File: config.mk
export PLATFORM = ihp-sg13g2
export DESIGN_NAME = if_stage_prefetch
export DESIGN_NICKNAME = d
export VERILOG_FILES = /design/src/rtl/pipeline_pkg.sv /design/src/rtl/fetch_queue.sv /design/src/rtl/if_stage_prefetch.sv
export SDC_FILE = /design/constraint.sdc
export NUM_CORES = 1
export LEC_CHECK = 0
export BUFFER_PORTS_ARGS = -buffer_cell sg13g2_buf_2
export CAP_MARGIN = 20
export CORE_UTILIZATION = 45
export CTS_CLUSTER_SIZE = 6
export DETAILED_ROUTE_END_ITERATION = 10
export PLACE_DENSITY = 0.65
export SLEW_MARGIN = 20
export SYNTH_ARGS = -nofsm -noshare
export SYNTH_HDL_FRONTEND = slang
export SYNTH_SLANG_ARGS = --single-unit
File: constraint.sdc
create_clock -name clk -period 3.7 [get_ports clk]
set_input_delay 0.185 -clock clk [delete_from_list [all_inputs] [get_ports clk]]
set_output_delay 0.185 -clock clk [all_outputs]
set_load 0.02 [all_outputs]
File: src/rtl/pipeline_pkg.sv
// Shared pipeline constants for the fetch stage, ID stage and hazard unit.
package pipeline_pkg;

  localparam int unsigned XLEN             = 32;
  localparam logic [31:0] DEFAULT_RESET_PC = 32'h0000_0000;
  localparam logic [31:0] NOP_INSTR        = 32'h0000_0000;

endpackage

File: src/rtl/fetch_queue.sv
// Synchronous FIFO holding prefetched {pc, instruction} entries between fetch and IF/ID.
module fetch_queue
  import pipeline_pkg::*;
#(
  parameter  int W     = 64,
  parameter  int DEPTH = 4,
  localparam int PW    = $clog2(DEPTH),
  localparam int CW    = $clog2(DEPTH + 1)
) (
  input  logic          clk,
  input  logic          reset,
  input  logic          push_i,
  input  logic          pop_i,
  input  logic          clear_i,
  input  logic [W-1:0]  data_i,
  output logic          full_o,
  output logic          empty_o,
  output logic [CW-1:0] count_o,
  output logic [W-1:0]  head_o
);

  localparam logic [CW-1:0] FULL_COUNT = CW'(DEPTH);

  logic [W-1:0]  mem_q [DEPTH];
  logic [PW-1:0] rd_ptr_q, rd_ptr_d;
  logic [PW-1:0] wr_ptr_q, wr_ptr_d;
  logic [CW-1:0] count_q, count_d;
  logic          do_push, do_pop;

  assign full_o  = (count_q == FULL_COUNT);
  assign empty_o = (count_q == '0);
  assign count_o = count_q;
  assign head_o  = mem_q[rd_ptr_q];

  // A push into a full queue is only legal when the head leaves on the same edge.
  assign do_pop  = pop_i && !empty_o;
  assign do_push = push_i && (!full_o || do_pop);

  always_comb begin
    rd_ptr_d = rd_ptr_q;
    wr_ptr_d = wr_ptr_q;
    count_d  = count_q;
    if (clear_i) begin
      rd_ptr_d = '0;
      wr_ptr_d = '0;
      count_d  = '0;
    end else begin
      if (do_push) wr_ptr_d = wr_ptr_q + PW'(1);
      if (do_pop)  rd_ptr_d = rd_ptr_q + PW'(1);
      case ({do_push, do_pop})
        2'b10:   count_d = count_q + CW'(1);
        2'b01:   count_d = count_q - CW'(1);
        default: count_d = count_q;
      endcase
    end
  end

  always_ff @(posedge clk) begin
    if (reset) begin
      rd_ptr_q <= '0;
      wr_ptr_q <= '0;
      count_q  <= '0;
    end else begin
      rd_ptr_q <= rd_ptr_d;
      wr_ptr_q <= wr_ptr_d;
      count_q  <= count_d;
    end
  end

  always_ff @(posedge clk) begin
    if (do_push && !clear_i) mem_q[wr_ptr_q] <= data_i;
  end

endmodule

File: src/rtl/if_stage_prefetch.sv
// Instruction-fetch stage: PC register, prefetch queue and IF/ID register, so decode stalls do not freeze fetch.
module if_stage_prefetch
  import pipeline_pkg::*;
#(
  parameter  int             N        = XLEN,
  parameter  int             ADDR_W   = 8,
  parameter  int             DEPTH    = 4,
  parameter  logic [N-1:0]   RESET_PC = N'(DEFAULT_RESET_PC),
  localparam int             CW       = $clog2(DEPTH + 1)
) (
  input  logic              clk,
  input  logic              reset,
  input  logic              redirect_valid,
  input  logic [N-1:0]      redirect_pc,
  input  logic              if_id_write,
  input  logic              if_flush,
  output logic [ADDR_W-1:0] imem_addr,
  input  logic [N-1:0]      imem_data,
  output logic [N-1:0]      instruction,
  output logic [N-1:0]      npc,
  output logic              inst_valid,
  output logic [CW-1:0]     q_count
);

  logic [N-1:0]   pc_q, pc_d;
  logic [N-1:0]   instr_q, instr_d;
  logic [N-1:0]   npc_q, npc_d;
  logic           valid_q, valid_d;
  logic           push, pop;
  logic           q_full, q_empty;
  logic [2*N-1:0] q_head;

  // A redirect kills the whole wrong path, including anything that would move this edge.
  assign pop  = if_id_write && !if_flush && !redirect_valid && !q_empty;
  assign push = !redirect_valid && (!q_full || pop);

  fetch_queue #(
    .W     (2 * N),
    .DEPTH (DEPTH)
  ) u_queue (
    .clk     (clk),
    .reset   (reset),
    .push_i  (push),
    .pop_i   (pop),
    .clear_i (redirect_valid),
    .data_i  ({pc_q, imem_data}),
    .full_o  (q_full),
    .empty_o (q_empty),
    .count_o (q_count),
    .head_o  (q_head)
  );

  assign imem_addr   = pc_q[ADDR_W-1:0];
  assign instruction = instr_q;
  assign npc         = npc_q;
  assign inst_valid  = valid_q;

  always_comb begin
    pc_d = pc_q;
    if (redirect_valid) pc_d = redirect_pc;
    else if (push)      pc_d = pc_q + N'(1);
  end

  // Flush wins over stall; an empty queue with the register open inserts a bubble.
  always_comb begin
    instr_d = instr_q;
    npc_d   = npc_q;
    valid_d = valid_q;
    if (if_flush) begin
      instr_d = N'(NOP_INSTR);
      valid_d = 1'b0;
    end else if (if_id_write) begin
      if (pop) begin
        instr_d = q_head[N-1:0];
        npc_d   = q_head[2*N-1:N];
        valid_d = 1'b1;
      end else begin
        instr_d = N'(NOP_INSTR);
        valid_d = 1'b0;
      end
    end
  end

  always_ff @(posedge clk) begin
    if (reset) begin
      pc_q    <= RESET_PC;
      instr_q <= '0;
      npc_q   <= '0;
      valid_q <= 1'b0;
    end else begin
      pc_q    <= pc_d;
      instr_q <= instr_d;
      npc_q   <= npc_d;
      valid_q <= valid_d;
    end
  end

endmodule

File: ihp-sg13g2_excerpts/config.mk
# Some lines of ihp-sg13g2/config.mk
# The design's config.mk overrides what is set with ?=.
export DONT_USE_CELLS += \
sg13g2_lgcp_1 \
sg13g2_sighold \
sg13g2_slgcp_1 \
sg13g2_dfrbp_2
export CORE_MARGIN ?= 17.5
export PLACE_DENSITY ?= 0.65
export MIN_ROUTING_LAYER    ?= Metal2
export MAX_ROUTING_LAYER    ?= Metal5
File: ihp-sg13g2_excerpts/tech.lef
# Some lines of ihp-sg13g2/lef/sg13g2_tech.lef
LAYER Metal2
  TYPE ROUTING ;
  DIRECTION VERTICAL ;
  PITCH 0.48 ;
  WIDTH 0.20 ;
END Metal2
LAYER Metal3
  TYPE ROUTING ;
  DIRECTION HORIZONTAL ;
  PITCH 0.42 ;
  WIDTH 0.20 ;
END Metal3
LAYER Metal4
  TYPE ROUTING ;
  DIRECTION VERTICAL ;
  PITCH 0.48 ;
  WIDTH 0.20 ;
END Metal4
LAYER Metal5
  TYPE ROUTING ;
  DIRECTION HORIZONTAL ;
  PITCH 0.42 ;
  WIDTH 0.20 ;
END Metal5
# Some lines of ihp-sg13g2/lef/sg13g2_stdcell.lef
SITE CoreSite
  CLASS CORE ;
  SIZE 0.48 BY 3.78 ;
END CoreSite
File: ihp-sg13g2_excerpts/setRC.tcl
# Some lines of ihp-sg13g2/setRC.tcl
# kohm/um and pF/um, for estimates until the routed wires are extracted.
set_layer_rc -layer Metal2 -resistance 2.53519E-03 -capacitance 1.69121E-04
set_layer_rc -layer Metal3 -resistance 1.54329E-03 -capacitance 1.82832E-04
set_layer_rc -layer Metal4 -resistance 6.31424E-04 -capacitance 1.66454E-04
set_layer_rc -layer Metal5 -resistance 6.84051E-04 -capacitance 8.57431E-05
set_wire_rc -signal -resistance 2.07259E-03 -capacitance 1.73072E-04
set_wire_rc -clock -resistance 2.48603E-03 -capacitance 1.44812E-04
File: ihp-sg13g2_excerpts/cells.lib
/* Parts of the Liberty data used for synthesis and timing (excerpt, values as in the source).
   Cells: for some kinds of gate, the type with the most instances after synthesis (run 1). It also
   covers part of the worst setup path after synthesis (run 1). Some of that path's arcs have their
   delay table, with only the index points near the path's slews and loads. Where several tables fit
   an arc's edges, the slowest sets its delay; tables that set no delay on this path are left out.
   Further tables are examples, with their first few index points only. Everything else is left out.
   */
/* ihp-sg13g2/lib/sg13g2_stdcell_typ_1p20V_25C.lib */
library (sg13g2_stdcell_typ_1p20V_25C) {
  delay_model : table_lookup;
  capacitive_load_unit (1,pf);
  leakage_power_unit : "1pW";
  time_unit : "1ns";
  voltage_unit : "1V";
  input_threshold_pct_fall : 50;
  input_threshold_pct_rise : 50;
  nom_temperature : 25;
  nom_voltage : 1.2;
  output_threshold_pct_fall : 50;
  output_threshold_pct_rise : 50;
  slew_lower_threshold_pct_fall : 20;
  slew_lower_threshold_pct_rise : 20;
  slew_upper_threshold_pct_fall : 80;
  slew_upper_threshold_pct_rise : 80;
  operating_conditions (sg13g2_stdcell_typ_1p20V_25C) {
    process : 1;
    temperature : 25;
    voltage : 1.2;
  }
  power_lut_template (POWER_7x7ds1) {
    variable_1 : input_transition_time;
    variable_2 : total_output_net_capacitance;
  }
  lu_table_template (TIMING_DELAY_7x7ds1) {
    variable_1 : input_net_transition;
    variable_2 : total_output_net_capacitance;
  }
  power_lut_template (passive_POWER_7x1ds1) {
    variable_1 : input_transition_time;
  }
  cell (sg13g2_a21oi_1) {
    area : 9.072;
    cell_leakage_power : 114.477;
    pin (Y) {
      direction : "output";
      function : "!((A1*A2)+B1)";
    }
    pin (A1) {
      direction : "input";
      capacitance : 0.00301392;
    }
    pin (A2) {
      direction : "input";
      capacitance : 0.00304949;
    }
    pin (B1) {
      direction : "input";
      capacitance : 0.00287829;
    }
  }
  cell (sg13g2_buf_2) {
    area : 9.072;
    pin (X) {
      direction : "output";
      function : "A";
      timing () {
        related_pin : "A";
        timing_sense : positive_unate;
        timing_type : combinational;
        cell_rise (TIMING_DELAY_7x7ds1) {
          index_1 ("0.0186, 0.0966, 0.174");
          index_2 ("0.001, 0.0468, 0.078");
          values ( \
            "0.0560683, 0.126202, 0.169967", \
            "0.0935084, 0.164723, 0.20844", \
            "0.117733, 0.190429, 0.234213" \
          );
        }
        cell_fall (TIMING_DELAY_7x7ds1) {
          index_1 ("0.0186, 0.0966");
          index_2 ("0.001, 0.0468");
          values ( \
            "0.0610477, 0.122568", \
            "0.0973287, 0.160149" \
          );
        }
      }
    }
    pin (A) {
      direction : "input";
      capacitance : 0.00261926;
    }
  }
  cell (sg13g2_dfrbpq_1) {
    area : 48.9888;
    cell_leakage_power : 510.516;
    pin (Q) {
      direction : "output";
      function : "IQ";
      timing () {
        related_pin : "CLK";
        timing_sense : non_unate;
        timing_type : rising_edge;
        cell_rise (TIMING_DELAY_7x7ds1) {
          index_1 ("0.0186, 0.0966");
          index_2 ("0.001, 0.0234, 0.039, 0.0648");
          values ( \
            "0.156312, 0.221556, 0.264872, 0.336742", \
            "0.193883, 0.259702, 0.303134, 0.374646" \
          );
        }
      }
    }
    pin (CLK) {
      direction : "input";
      capacitance : 0.00276968;
      internal_power () {
        rise_power (passive_POWER_7x1ds1) {
          index_1 ("0.0186, 0.0966");
          values ( \
            "0.0110468, 0.0106605" \
          );
        }
      }
    }
    pin (D) {
      direction : "input";
      capacitance : 0.00141962;
    }
    pin (RESET_B) {
      direction : "input";
      capacitance : 0.00508666;
    }
    ff (IQ,IQN) {
      clear : "RESET_B'";
      clocked_on : "CLK";
      next_state : "D";
    }
  }
  cell (sg13g2_mux2_1) {
    area : 18.144;
    cell_leakage_power : 246.339;
    pin (X) {
      direction : "output";
      function : "(!S*A0)+(S*A1)";
      timing () {
        related_pin : "S";
        timing_sense : negative_unate;
        timing_type : combinational;
        when : "(A0 * !A1)";
        cell_fall (TIMING_DELAY_7x7ds1) {
          index_1 ("0.0966, 0.174");
          index_2 ("0.001, 0.0234, 0.039");
          values ( \
            "0.171992, 0.237997, 0.274246", \
            "0.193266, 0.259153, 0.295551" \
          );
        }
      }
      internal_power () {
        related_pin : "S";
        rise_power (POWER_7x7ds1) {
          index_1 ("0.0186, 0.0966, 0.174");
          index_2 ("0.001, 0.0234");
          values ( \
            "0.00907677, 0.00945737", \
            "0.00898543, 0.00934673", \
            "0.00895423, 0.00924473" \
          );
        }
      }
    }
    pin (A0) {
      direction : "input";
      capacitance : 0.00278055;
    }
    pin (A1) {
      direction : "input";
      capacitance : 0.00288461;
    }
    pin (S) {
      direction : "input";
      capacitance : 0.00505031;
    }
  }
  cell (sg13g2_nand2_1) {
    area : 7.2576;
    cell_leakage_power : 81.2456;
    pin (Y) {
      direction : "output";
      function : "!(A*B)";
    }
    pin (A) {
      direction : "input";
      capacitance : 0.00288593;
    }
    pin (B) {
      direction : "input";
      capacitance : 0.00297812;
    }
  }
  cell (sg13g2_nand2b_1) {
    area : 9.072;
    pin (Y) {
      direction : "output";
      function : "!(!A_N*B)";
      timing () {
        related_pin : "A_N";
        timing_sense : positive_unate;
        timing_type : combinational;
        cell_rise (TIMING_DELAY_7x7ds1) {
          index_1 ("0.0966, 0.174, 0.3294");
          index_2 ("0.001, 0.0234");
          values ( \
            "0.0854411, 0.151485", \
            "0.106475, 0.173123", \
            "0.136113, 0.205001" \
          );
        }
      }
    }
    pin (A_N) {
      direction : "input";
      capacitance : 0.00224218;
    }
    pin (B) {
      direction : "input";
      capacitance : 0.00302537;
    }
  }
  cell (sg13g2_nor3_1) {
    area : 9.072;
    pin (Y) {
      direction : "output";
      function : "!(A+B+C)";
      timing () {
        related_pin : "C";
        timing_sense : negative_unate;
        timing_type : combinational;
        cell_fall (TIMING_DELAY_7x7ds1) {
          index_1 ("0.0186, 0.0966");
          index_2 ("0.001, 0.0234, 0.039");
          values ( \
            "0.0238641, 0.073307, 0.106512", \
            "0.0474234, 0.119443, 0.155677" \
          );
        }
      }
    }
    pin (A) {
      direction : "input";
      capacitance : 0.00301098;
    }
    pin (B) {
      direction : "input";
      capacitance : 0.00302226;
    }
    pin (C) {
      direction : "input";
      capacitance : 0.00289876;
    }
  }
  cell (sg13g2_nor4_1) {
    area : 10.8864;
    pin (Y) {
      direction : "output";
      function : "!(A+B+C+D)";
      timing () {
        related_pin : "D";
        timing_sense : negative_unate;
        timing_type : combinational;
        cell_rise (TIMING_DELAY_7x7ds1) {
          index_1 ("0.0186, 0.0966, 0.174");
          index_2 ("0.001, 0.0234, 0.039");
          values ( \
            "0.0712824, 0.340684, 0.524092", \
            "0.0957404, 0.36616, 0.550425", \
            "0.114737, 0.393262, 0.577371" \
          );
        }
      }
    }
    pin (A) {
      direction : "input";
      capacitance : 0.00298675;
    }
    pin (B) {
      direction : "input";
      capacitance : 0.003003;
    }
    pin (C) {
      direction : "input";
      capacitance : 0.00297233;
    }
    pin (D) {
      direction : "input";
      capacitance : 0.00283259;
    }
  }
}
### The excerpt's cells in the synthesized netlist (run 1)

Cells by type:

| library cell | count | area of all instances (um2) |
|---|---|---|
| dfrbpq_1 | 362 | 17,733.9 |
| mux2_1 | 251 | 4,554.1 |
| nand2_1 | 87 | 631.4 |
| a21oi_1 | 66 | 598.8 |
| buf_2 | 55 | 499.0 |
| nor4_1 | 16 | 174.2 |
| nor3_1 | 10 | 90.7 |
| nand2b_1 | 3 | 27.2 |
| types not in the excerpt (25) | 348 | 5,166.2 |
| total | 1,198 | 29,475.5 |

### Slew, load and delay along the worst setup path after synthesis (run 1)

No wires, ideal clock.

| start of the path | value |
|---|---|
| path kind | reg-to-reg |
| launch clock arrival | 0.0000 ns |

Arc by arc:

| library cell | pins | transitions | input transition (ns) | load (pF) | arc delay (ns) | output arrival (ns) |
|---|---|---|---|---|---|---|
| dfrbpq_1 | CLK -> Q | rise -> rise | 0.0000 | 0.0371 | 0.2505 | 0.2505 |
| nand2b_1 | A_N -> Y | rise -> rise | 0.1580 | 0.0086 | 0.1246 | 0.3750 |
| nor3_1 | C -> Y | rise -> fall | 0.0640 | 0.0026 | 0.0420 | 0.4170 |
| buf_2 | A -> X | fall -> fall | 0.0392 | 0.0247 | 0.1026 | 0.5196 |
| nor4_1 | D -> Y | fall -> rise | 0.0504 | 0.0027 | 0.1013 | 0.6209 |
| buf_2 | A -> X | rise -> rise | 0.1123 | 0.0364 | 0.1536 | 0.7746 |
| buf_2 | A -> X | rise -> rise | 0.0853 | 0.0510 | 0.1650 | 0.9395 |
| mux2_1 | S -> X | rise -> fall | 0.1128 | 0.0014 | 0.1777 | 1.1173 |

| at the end point | value |
|---|---|
| arrival | 1.1173 ns |
| required time | 3.5778 ns |
| path slack | 2.4606 ns |

==> flow_summary_export.csv, run 1 <==
group,metric,value,unit
clock_network,cts_tree,"built",
floorplan,num_io_pins,145,
drt,via_per_inst,5.58,
status,violations,"fanout limit",
worst_setup_path,critPathArrivalTime,2.32,ns
logic_synthesis,synth_area_leaders,"dfrbpq_1 (60%), mux2_1 (15%), mux4_1 (8.3%)",
clock_network,clock-root-buffer,"buf_8",
logic_synthesis,synthDistinctLibCells,33,
power_and_ir_drop,p_per_area,297,nW/um^2
global_route,grt_usage,8.10,%
timing,max_slew_margin,63.0,%
layout,nets,1897,
timing,tightest_slew,0.928,ns
timing,skew,0.00585,ns
logic_synthesis,yosysWarnings,1,
global_route,grt_max_degree,17,
clock_network,clock_latency,0.39,ns
clock_network,path_clk_slew,0.02,ns
layout,antenna_cells,0,
floorplan,die_area,84600,sq um
timing,grt_setup_unrepaired,"false",
global_route,antenna_found_initial,0,
floorplan,start_util,45.6,%
power_and_ir_drop,clkPwrFrac,40.0,%
logic_synthesis,netlist_instances,1198,
placed_design,gp_congestion,0.518,
worst_setup_path,reg2reg_depth,6,
drt,metal2_length,27200,um
logic_synthesis,ys_ff_latch,362,
layout,fillers,3121,
layout,area_growth,27.9,%
drt,drcViolationCount,0,
power_and_ir_drop,pwr-share-seq,54.5,%
timing,max_freq,0.488,GHz
worst_hold_path,hp-class,"in -> reg",
power_and_ir_drop,pwr-share-comb,5.6,%
drt,dr.pass1.iters,4,
floorplan,taps,0,
logic_synthesis,synthesis.area,29500,sq um
timing,setup_viol,0,
logic_synthesis,netlist.area_leader.share,60.2,%
run,cap_violations,0,
global_route,grt_overflow_total,0,
worst_setup_path,crit_type,"reg -> reg",
logic_synthesis,synth.avg_cell_area,24.6,sq um
floorplan,die_w,291,um
power_and_ir_drop,p_sw_share,15.6,%
layout,multiInputGateArea,10600,sq um
logic_synthesis,yosys.area.top_type,"dfrbpq_1",
timing,final-hold-violation-count,0,
power_and_ir_drop,power_leakage,1980,nW
logic_synthesis,yosysSeqAreaShare,60.2,%
logic_synthesis,ys_top_cells_by_count,"dfrbpq_1 (362), mux2_1 (251), nand2_1 (87)",
clock_network,cts_max_path_buffers,3,
worst_hold_path,hold_depth,3,
power_and_ir_drop,p_switching,1.75,mW
clock_network,numClockSinks,362,
floorplan,die_y,291,um
clock_network,numCtsBuffers,78,
global_route,grt_pass1_vias,11500,
drt,wl_metal3,24300,um
worst_hold_path,hold_start,"redirect_pc[28]",
timing,fin_crit_sh,55.3,%
drt,drt_iter0_markers,345,
worst_setup_path,r2r_start,"u_queue.count_o[1]",
placed_design,dpl.hpwl,39500,um
drt,dr_wl_metal4,599,um
power_and_ir_drop,internal_power,9.47,mW
logic_synthesis,yosysMostFrequentCell,"dfrbpq_1",
layout,postLayoutCoreUtil,58.3,%
drt,avgRoutedWirePerCell,28.5,um
timing,holdWs,0.0161,ns
logic_synthesis,synth_top_flop_cell,"dfrbpq_1",
floorplan,rows,67,
timing,drv_slew,0,
drt,routed_wl,52100,um
placed_design,numPortBuffers,144,
drt,ant_nets,0,
floorplan,core,64700,sq um
clock_network,cts-htree-levels,4,
power_and_ir_drop,ir_drop,5.27,mV
worst_setup_path,crit_path_start_kind,"flip-flop",
worst_setup_path,startpoint,"u_queue.count_o[1]",
drt,route.vias.total,10200,
worst_setup_path,crit_required,3.97,ns
layout,seq_area,17700,sq um
timing,tns,0,ns
layout,drive_gt1_share,12.8,%
timing,drv_fanout,1,
timing,finalCriticalPeriod,2.05,ns
global_route,grt_pass1_wl,81100,um
worst_setup_path,critPathCaptureType,"flip-flop",
status,status,"complete, but fails checks",
worst_setup_path,worst-path-max-fanout,8,
==> logic make-up (layout without fill, tap and decap cells) <==
group	count (synthesis)	count (layout)	share of synthesized area, %
AOI/OAI and AO/OA	133	133	4.35
xor gates and xnor gates	24	24	1.18
buffers and inverters	143	414	4.00
DFF	362	362	60.2
muxes	315	315	23.7
other	1	362	0.0246
and+or+nand+nor	220	220	6.55
==> placed cells by master, fill, tap and decap left out, types with 31 or more instances in the layout <==
cell type and instances:
a21oi_1 66, a22oi_1 32, buf_1 113, buf_16 80, buf_2 149, dfrbpq_1 362, dlygate4sd3_1 53, mux2_1 251
mux4_1 64, nand2_1 87, nor2_1 47, o21ai_1 31, tiehi 362
==> state kept, by name, summed over array words and instances, names as in the netlist, named ones only <==
| name | cells |
|---|---|
| inst_valid | 1 |
| instruction | 32 |
| npc | 32 |
| pc_q | 32 |
| u_queue.count_o | 3 |
| u_queue.mem_q | 256 |
| u_queue.rd_ptr_q | 2 |
| u_queue.wr_ptr_q | 2 |
==> layer usage <==
metal   vias up  global-route usage, %  part of all wire [%]
Metal1     5557                      -                     -
Metal2     4592                   19.1                    52
Metal3       70                   13.8                    47
Metal4        0                      0                   1.1
Metal5        -                      0                     0
==> worst max-delay path: stages, from the launching register on <==
cell,delay (ns)
dfrbpq_1,0.24
nand2b_1,0.12
nor3_1,0.10
nor4_1,0.73
buf_2,0.34
buf_1,0.20
mux2_1,0.19
==> metrics by stage <==
| stage | power (mW) | setup WS, ns | instance area (sq um) | cells |
|---|---|---|---|---|
| finish | 11.2 | 1.65 | 37700 | 1830 |
| floorplan | 6.55 | 2.46 | 32100 | 1559 |
| global placement | 6.71 | 1.58 | 33200 | 1695 |
| CTS | 11.3 | 1.61 | 37700 | 1830 |
| detailed placement | 6.73 | 1.48 | 33200 | 1695 |
| global route | 11.5 | 1.42 | 37700 | 1830 |
==> power by group through the flow <==
stage               registers, mW  logic (mW)  clock network (mW)
floorplan                    6.06       0.490                   0
global placement             6.14       0.575                   0
global route                 6.15       0.689                4.67
CTS                          6.11       0.625                4.52
finish                       6.11       0.626                4.48
detailed placement           6.15       0.584                   0
==> cell type report <==
class / instances / share of cell area [%]
Clock buffer: 81 / 9.69
Clock inverter: 1 / 0.0289
Inverter: 17 / 0.245
Multi-Input combinational cell: 692 / 28.0
Sequential cell: 362 / 47.0
Tie cell: 362 / 6.97
Timing Repair Buffer: 315 / 8.05
==> what timing repair did <==
| action | in CTS | in global routing |
|---|---|---|
| hold endpoints to repair | 137 | 0 |
| hold buffers | 53 | 0 |
| setup buffers | 0 | 0 |
| resized for setup | 0 | 0 |
==> final timing paths <==
path	endpoint	slack [ns]
max	u_queue.mem_q[2][17]	1.65
min	pc_q[28]	0.02
max reg2reg	u_queue.mem_q[2][17]	1.65
min reg2reg	u_queue.mem_q[3][32]	0.29
Power figures use the tool's default switching activity.
==> inputs of run 2 (changes only) <==
--- a/config.mk
+++ b/config.mk
@@ -5,12 +5,12 @@
 export SDC_FILE = /design/constraint.sdc
 export NUM_CORES = 1
 export LEC_CHECK = 0
+export ABC_AREA = 1
 export BUFFER_PORTS_ARGS = -buffer_cell sg13g2_buf_2
 export CAP_MARGIN = 20
 export CORE_UTILIZATION = 45
 export CTS_CLUSTER_SIZE = 6
 export DETAILED_ROUTE_END_ITERATION = 10
-export PLACE_DENSITY = 0.65
 export SLEW_MARGIN = 20
 export SYNTH_ARGS = -nofsm -noshare
 export SYNTH_HDL_FRONTEND = slang
==> constraint.sdc (replaced) <==
create_clock -name clk -period 2 [get_ports clk]
set_input_delay 0.1 -clock clk [delete_from_list [all_inputs] [get_ports clk]]
set_output_delay 0.1 -clock clk [all_outputs]
set_load 0.02 [all_outputs]
==> run 2 against run 1 <==
The flow finishes with violations (fanout limit, setup timing); clock power is 86% higher; die area increased by 2.1%; global-route usage up 1.1 points; largest cell class unchanged.
==> flow_summary_export.csv, run 2 <==
group,metric,value,unit
global_route,grt_max_degree,17,
logic_synthesis,synth.avg_cell_area,16.0,sq um
layout,seq_area,17700,sq um
logic_synthesis,synth-simple-area-share,14.0,%
drt,drcViolationCount,0,
floorplan,num_io_pins,145,
drt,drt_iter0_markers,665,
layout,area_growth,32.4,%
timing,max_freq,0.423,GHz
timing,drv_slew,0,
power_and_ir_drop,p_per_area,504,nW/um^2
layout,largest_reg_flops,256,
timing,grt_setup_unrepaired,"true",
timing,max_slew_margin,81.5,%
layout,antenna_cells,0,
drt,dr_wl_metal4,1390,um
logic_synthesis,synthDistinctLibCells,26,
drt,dr.pass1.iters,4,
worst_setup_path,startpoint,"pc_q[1]",
floorplan,core,66400,sq um
clock_network,numCtsBuffers,78,
layout,final_common_cell,"o21ai_1",
timing,postLayoutSetupSlackWorst,-0.362,ns
run,cap_violations,0,
layout,postLayoutCoreUtil,60.2,%
timing,tightest_slew,0.464,ns
drt,routed_wl,59500,um
floorplan,die_w,294,um
power_and_ir_drop,ir_drop,8.94,mV
floorplan,die_y,294,um
clock_network,cts-htree-levels,4,
worst_setup_path,crit_path_start_kind,"flip-flop",
logic_synthesis,yosysWarnings,1,
floorplan,taps,0,
placed_design,gp_congestion,0.491,
layout,top_register,"u_queue.mem_q",
floorplan,start_util,45.4,%
timing,fin_crit_sh,118,%
global_route,grt_pass1_vias,14800,
floorplan,die_area,86400,sq um
logic_synthesis,synth_area_leaders,"dfrbpq_1 (59%), o21ai_1 (13%), nand2_1 (8.0%)",
global_route,grt_usage,9.15,%
logic_synthesis,synth_top_flop_cell,"dfrbpq_1",
timing,drv_fanout,1,
worst_setup_path,crit_type,"reg -> reg",
clock_network,path_clk_slew,0.02,ns
worst_setup_path,path_common_cell,"nor3_2",
timing,final-hold-violation-count,0,
placed_design,dpl.hpwl,44000,um
worst_setup_path,max_stage_delay,0.19,ns
drt,avgRoutedWirePerCell,22.3,um
worst_setup_path,crit_required,2.27,ns
global_route,antenna_found_initial,0,
timing,setup_viol,9,
floorplan,rows,68,
placed_design,dp_cells,2493,
worst_setup_path,cp_cell_sequence,"nand2_2 > nor3_2 > nand4_1 > nor3_2 > nand4_1 > buf_2 > nor3_2 > nand4_1 > nor3_2 > nand4_1 > nor3_2 > nand3_1 > buf_4 > nor3_2 > nand3_1 > nand2_2 > nand2_2 > a21oi_2",
logic_synthesis,ys_ff_latch,362,
timing,tns,-2.40,ns
drt,ant_nets,0,
clock_network,cts_tree,"built",
global_route,grt_pass1_wl,95400,um
logic_synthesis,netlist.area_leader.share,58.8,%
layout,nets,2728,
layout,multiInputGateArea,10400,sq um
logic_synthesis,yosysSeqAreaShare,58.8,%
clock_network,clock_latency,0.40,ns
layout,stdcell_count,2664,
worst_hold_path,hold_start,"if_id_write",
logic_synthesis,synthesis.area,30200,sq um
logic_synthesis,yosys.area.top_type,"dfrbpq_1",
logic_synthesis,yosysMostFrequentCell,"o21ai_1",
clock_network,numClockSinks,362,
worst_setup_path,cpMaxStageDelayCell,"dfrbpq_1",
timing,skew,0.00993,ns
timing,finalCriticalPeriod,2.36,ns
worst_setup_path,critPathArrivalTime,2.63,ns
power_and_ir_drop,p_total,20.1,mW
status,violations,"fanout limit, setup timing",
layout,drive_gt1_share,10.5,%
logic_synthesis,synth_compound_area_share,20.2,%
drt,wl_metal3,25300,um
clock_network,clock-root-buffer,"buf_8",
worst_setup_path,critPathCaptureType,"flip-flop",
power_and_ir_drop,power_leakage,1900,nW
drt,metal2_length,32700,um
layout,layout_common_cells,"o21ai_1 (425), tiehi (362), dfrbpq_1 (359)",
logic_synthesis,synth_comb_area_leader,"compound AO/OA/AOI/OAI gates",
placed_design,numPortBuffers,144,
logic_synthesis,netlist_instances,1883,
global_route,grt_overflow_total,0,
logic_synthesis,synthMuxAreaShare,0,%
clock_network,cts_max_path_buffers,3,
worst_setup_path,r2r_start,"pc_q[1]",
drt,via_per_inst,5.34,
layout,fillers,3523,
status,status,"complete, but fails checks",
drt,route.vias.total,14200,
drt,maxUsedRoutingLayer,"Metal5",
worst_setup_path,worst-path-max-fanout,4,
logic_synthesis,synthXorXnorAreaFrac,0.144,%
logic_synthesis,ys_top_cells_by_count,"o21ai_1 (425), dfrbpq_1 (362), nand2_1 (333)",
worst_hold_path,hp-class,"in -> reg",
## run 2: worst paths after layout
path | slack (ns) | cells after the start | endpoint
setup / recovery | -0.36 | 18 | pc_q[31]
hold / removal | 0.03 | 4 | instruction[5]
setup reg to reg | -0.36 | 18 | pc_q[31]
hold reg to reg | 0.28 | 2 | u_queue.mem_q[1][17]
## run 2: metal layers
layer | vias up | track usage [%]
Metal2 | 6300 | 22.8
Metal3 | 194 | 14.3
Metal1 | 7713 | -
Metal5 | - | 0
Metal4 | 6 | 0.337
## run 2: logic make-up after synthesis
kind of cell,Yosys count
xor gates and xnor gates,3
DFF,362
buffers and inverters,329
AOI/OAI and AO/OA,651
other,1
and+or+nand+nor,537
## run 2: per-stage QoR
stage / setup WS (ns) / area (sq um) / hold slack (ns)
after floorplan: -0.242 / 32800 / 0.209
after global placement: -0.202 / 35000 / 0.275
after detailed placement: -0.300 / 35000 / 0.279
after CTS: -0.321 / 40000 / 0.0254
after global routing: -0.574 / 39900 / 0.0409
final: -0.362 / 39900 / 0.0329
## run 2: area by class of cell
class                           count  share of cell area (%)
Timing Repair Buffer              475                    11.2
Multi-Input combinational cell   1191                    26.0
Clock buffer                       84                    9.20
Inverter                          189                    2.61
Sequential cell                   362                    44.4
Clock inverter                      1                  0.0273
Tie cell                          362                    6.58
## run 2: critical path, delay by kind of cell (launching register included)
kind | cells | cell delay, ns
and+or+nand+nor | 15 | 1.79
DFF | 1 | 0.19
buffers and inverters | 2 | 0.22
AOI/OAI and AO/OA | 1 | 0.06
## run 2: timing repair
item / in CTS / in global routing
resized for setup: 3 / 11
hold endpoints to repair: 164 / 0
pin swaps: 3 / 6
setup buffers: 36 / 8
endpoints found under the setup margin: 9 / 17
hold buffers: 66 / 0
## run 2: report_power, final
part           internal [mW]  switching [mW]
combinational          0.436           0.573
sequential              10.6           0.193
clock                   5.86            2.49
==> inputs of run 3 (changes only) <==
--- a/config.mk
+++ b/config.mk
@@ -7,11 +7,12 @@
 export LEC_CHECK = 0
 export ABC_AREA = 1
 export BUFFER_PORTS_ARGS = -buffer_cell sg13g2_buf_2
-export CAP_MARGIN = 20
+export CAP_MARGIN = 30
 export CORE_UTILIZATION = 45
 export CTS_CLUSTER_SIZE = 6
 export DETAILED_ROUTE_END_ITERATION = 10
 export SLEW_MARGIN = 20
 export SYNTH_ARGS = -nofsm -noshare
 export SYNTH_HDL_FRONTEND = slang
+export SYNTH_HIERARCHICAL = 1
 export SYNTH_SLANG_ARGS = --single-unit
==> run 3 against run 2 <==
The flow still finishes with violations (fanout limit, setup timing); highest routed layer unchanged; clock power is essentially flat; sequential cell count is the same; critical endpoint is now pc_q[12]; clock-buffer cell count is the same.
==> flow_summary_export.csv, run 3 <==
group,metric,value,unit
logic_synthesis,ys_ff_latch,362,
worst_setup_path,max_stage_delay,0.19,ns
timing,fin_crit_sh,109,%
timing,finalCriticalPeriod,2.18,ns
drt,drt_iter0_markers,567,
clock_network,path_clk_slew,0.02,ns
floorplan,core,71000,sq um
logic_synthesis,yosysSeqAreaShare,54.6,%
logic_synthesis,yosys.area.top_type,"dfrbpq_1",
floorplan,rows,70,
timing,tightest_slew,0.346,ns
power_and_ir_drop,power_leakage,2160,nW
logic_synthesis,yosysWarnings,4,
timing,setup_viol,10,
drt,metal2_length,33300,um
worst_hold_path,hold_path_end,"pc_q[19]",
worst_setup_path,crit_required,2.26,ns
power_and_ir_drop,ir_drop,21.7,mV
global_route,grt_pass1_vias,14700,
worst_setup_path,critPathCaptureType,"flip-flop",
layout,stdcell_count,2639,
power_and_ir_drop,pwr-share-comb,5.7,%
logic_synthesis,synth_area_leaders,"dfrbpq_1 (55%), o21ai_1 (8.9%), nand2_2 (7.5%)",
timing,grt_setup_unrepaired,"true",
timing,tns,-1.03,ns
worst_setup_path,r2r_end,"pc_q[12]",
timing,max_slew_margin,86.2,%
worst_setup_path,path_common_cell,"buf_1",
floorplan,start_util,45.7,%
logic_synthesis,netlist.area_leader.share,54.6,%
clock_network,clock-root-buffer,"buf_8",
layout,multiInputGateArea,11400,sq um
clock_network,numCtsBuffers,78,
logic_synthesis,ys_top_cells_by_count,"dfrbpq_1 (362), o21ai_1 (320), nand2_2 (225)",
logic_synthesis,synthesis.area,32500,sq um
placed_design,gp_congestion,0.510,
timing,max_freq,0.458,GHz
worst_hold_path,hold_start,"redirect_pc[19]",
drt,dr.pass1.iters,5,
layout,seq_area,17700,sq um
global_route,grt_pass1_wl,95300,um
worst_setup_path,r2r_start,"pc_q[1]",
global_route,grt_overflow_total,0,
layout,postLayoutCoreUtil,57.3,%
drt,dr_wl_metal4,1540,um
clock_network,cts_max_path_buffers,3,
floorplan,die_w,304,um
logic_synthesis,synth_top_flop_cell,"dfrbpq_1",
power_and_ir_drop,pwr-share-seq,53.5,%
worst_setup_path,reg2reg_depth,24,
power_and_ir_drop,clkPwrFrac,40.8,%
worst_setup_path,cp_top_family,"buffers and inverters",
clock_network,cts-htree-levels,4,
layout,nets,2703,
worst_setup_path,crit_path_start_kind,"flip-flop",
drt,wl_metal3,26800,um
drt,ant_nets,0,
logic_synthesis,synthDistinctLibCells,31,
worst_setup_path,worst-path-buf-inv,15,
worst_hold_path,hp-class,"in -> reg",
timing,drv_fanout,1,
placed_design,numPortBuffers,144,
power_and_ir_drop,p_switching,3.42,mW
power_and_ir_drop,p_total,20.4,mW
layout,final_common_cell,"tiehi",
drt,avgRoutedWirePerCell,23.4,um
logic_synthesis,yosysMostFrequentCell,"dfrbpq_1",
layout,drive_gt1_share,20.3,%
placed_design,place_worst_setup_slack,-0.156,ns
worst_setup_path,r2r_setup_slack,-0.18,ns
worst_setup_path,worst-path-max-fanout,3,
worst_setup_path,cpMaxStageDelayCell,"dfrbpq_2",
worst_hold_path,hold_depth,4,
logic_synthesis,synth.avg_cell_area,17.5,sq um
worst_setup_path,crit_type,"reg -> reg",
layout,fillers,3777,
layout,antenna_cells,0,
placed_design,dpl.hpwl,45900,um
floorplan,taps,0,
logic_synthesis,netlist_instances,1860,
worst_setup_path,cp_cell_sequence,"nand2_2 > nor3_2 > nand4_1 > buf_2 > nor3_2 > nand4_1 > buf_1 > buf_1 > buf_1 > buf_1 > buf_1 > buf_1 > buf_1 > buf_1 > buf_1 > buf_1 > buf_1 > buf_1 > buf_1 > buf_2 > nand2_1 > nand2_1 > a21o_1 > a21oi_1",
power_and_ir_drop,p_sw_share,16.7,%
drt,routed_wl,61600,um
drt,drcViolationCount,0,
timing,final-hold-violation-count,0,
clock_network,numClockSinks,362,
timing,drv_slew,0,
drt,via_per_inst,5.46,
status,violations,"fanout limit, setup timing",
power_and_ir_drop,p_per_area,502,nW/um^2
timing,postLayoutSetupSlackWorst,-0.182,ns
floorplan,num_io_pins,145,
clock_network,clock_latency,0.40,ns
timing,skew,0.00767,ns
layout,largest_reg_flops,256,
status,status,"complete, but fails checks",
power_and_ir_drop,internal_power,17.0,mW
layout,layout_common_cells,"tiehi (362), dfrbpq_1 (359), o21ai_1 (320)",
layout,area_growth,25.4,%
placed_design,dp_cells,2453,
clock_network,cts_tree,"built",
floorplan,die_y,304,um
global_route,antenna_found_initial,0,
worst_setup_path,critPathArrivalTime,2.45,ns
run,cap_violations,0,
floorplan,die_area,92200,sq um
global_route,grt_usage,8.48,%
layout,top_register,"u_queue/mem_q",
drt,route.vias.total,14400,
global_route,grt_max_degree,17,
## run 3: cell count changes in the layout (fill, tap and decap cells not counted), sizes merged, moves of 9 or more
| cell | previous run | this run |
|---|---|---|
| a21oi | 168 | 206 |
| a22oi | 24 | 97 |
| nand2b | 66 | 9 |
| buf | 493 | 504 |
| xnor2 | 3 | 12 |
| o21ai | 425 | 320 |
| a21o | 33 | 17 |
| inv | 190 | 143 |
| nand2 | 336 | 440 |
| nand3 | 64 | 15 |
## run 3: stage by stage
step	cell area (sq um)	hold WS, ns
final	40700	0.0407
after global routing	40700	0.0189
after CTS	40500	0.00353
after detailed placement	35600	0.278
after global placement	35600	0.277
after floorplan	35100	0.222
## run 3: metal layers
metal   track usage, %  up-vias  part of all wire, %
Metal1               -     7721                    -
Metal2            20.9     6444                   54
Metal3            13.6      242                   43
Metal4          0.0922        2                  2.5
Metal5               0        -                0.016
## run 3: timing repair
action | CTS | global route
gates resized for setup | 7 | 33
endpoints found under the setup margin | 13 | 216
setup buffers | 26 | 72
hold buffers | 64 | 0
endpoints found under the hold margin | 161 | 0
pin swaps | 5 | 4
## run 3: cells by family (layout without fill, tap and decap cells)
kind of cell | after synthesis | count (layout) | share of synthesized area [%]
other cells | 2 | 362 | 0.0447
compound gates | 646 | 646 | 18.9
buf+inv | 292 | 711 | 10.6
mux | 1 | 1 | 0.0559
xor+xnor | 12 | 12 | 0.537
simple gates | 545 | 545 | 15.3
flops | 362 | 362 | 54.6
## run 3: worst max path at each step
stage                       start  endpoint  slack (ns)  cells after the start
after floorplan           pc_q[2]  pc_q[28]       -0.35                     14
after CTS                 pc_q[2]  pc_q[28]       -0.06                     15
after detailed placement  pc_q[1]  pc_q[29]       -0.16                     16
after global placement    pc_q[3]  pc_q[28]       -0.04                     16
after global routing      pc_q[1]  pc_q[12]       -0.39                     24
final                     pc_q[1]  pc_q[12]       -0.18                     24
## run 3: cell type report
class	count	share of cell area, %
flip-flops and latches	362	43.6
multi-input cells	1204	27.9
repair buffers	484	11.1
clock buffers	84	9.03
tie cells	362	6.46
inverters	142	1.91
clock inverters	1	0.0268
## run 3: power by group through the flow
stage          Clock (mW)  Sequential (mW)  Combinational (mW)
3_3_place_gp            0             11.0                1.02
2_1_floorplan           0             10.9               0.830
6_report             8.34             10.9                1.16
5_1_grt              8.70             11.0                1.30
3_5_place_dp            0             11.0                1.05
4_1_cts              8.41             10.9                1.14
## run 3: worst min-delay path, delay by kind of cell
kind / cells / cell delay (ns)
AOI/OAI and AO/OA: 2 / 0.15
and+or+nand+nor: 1 / 0.08
buffers and inverters: 1 / 0.06
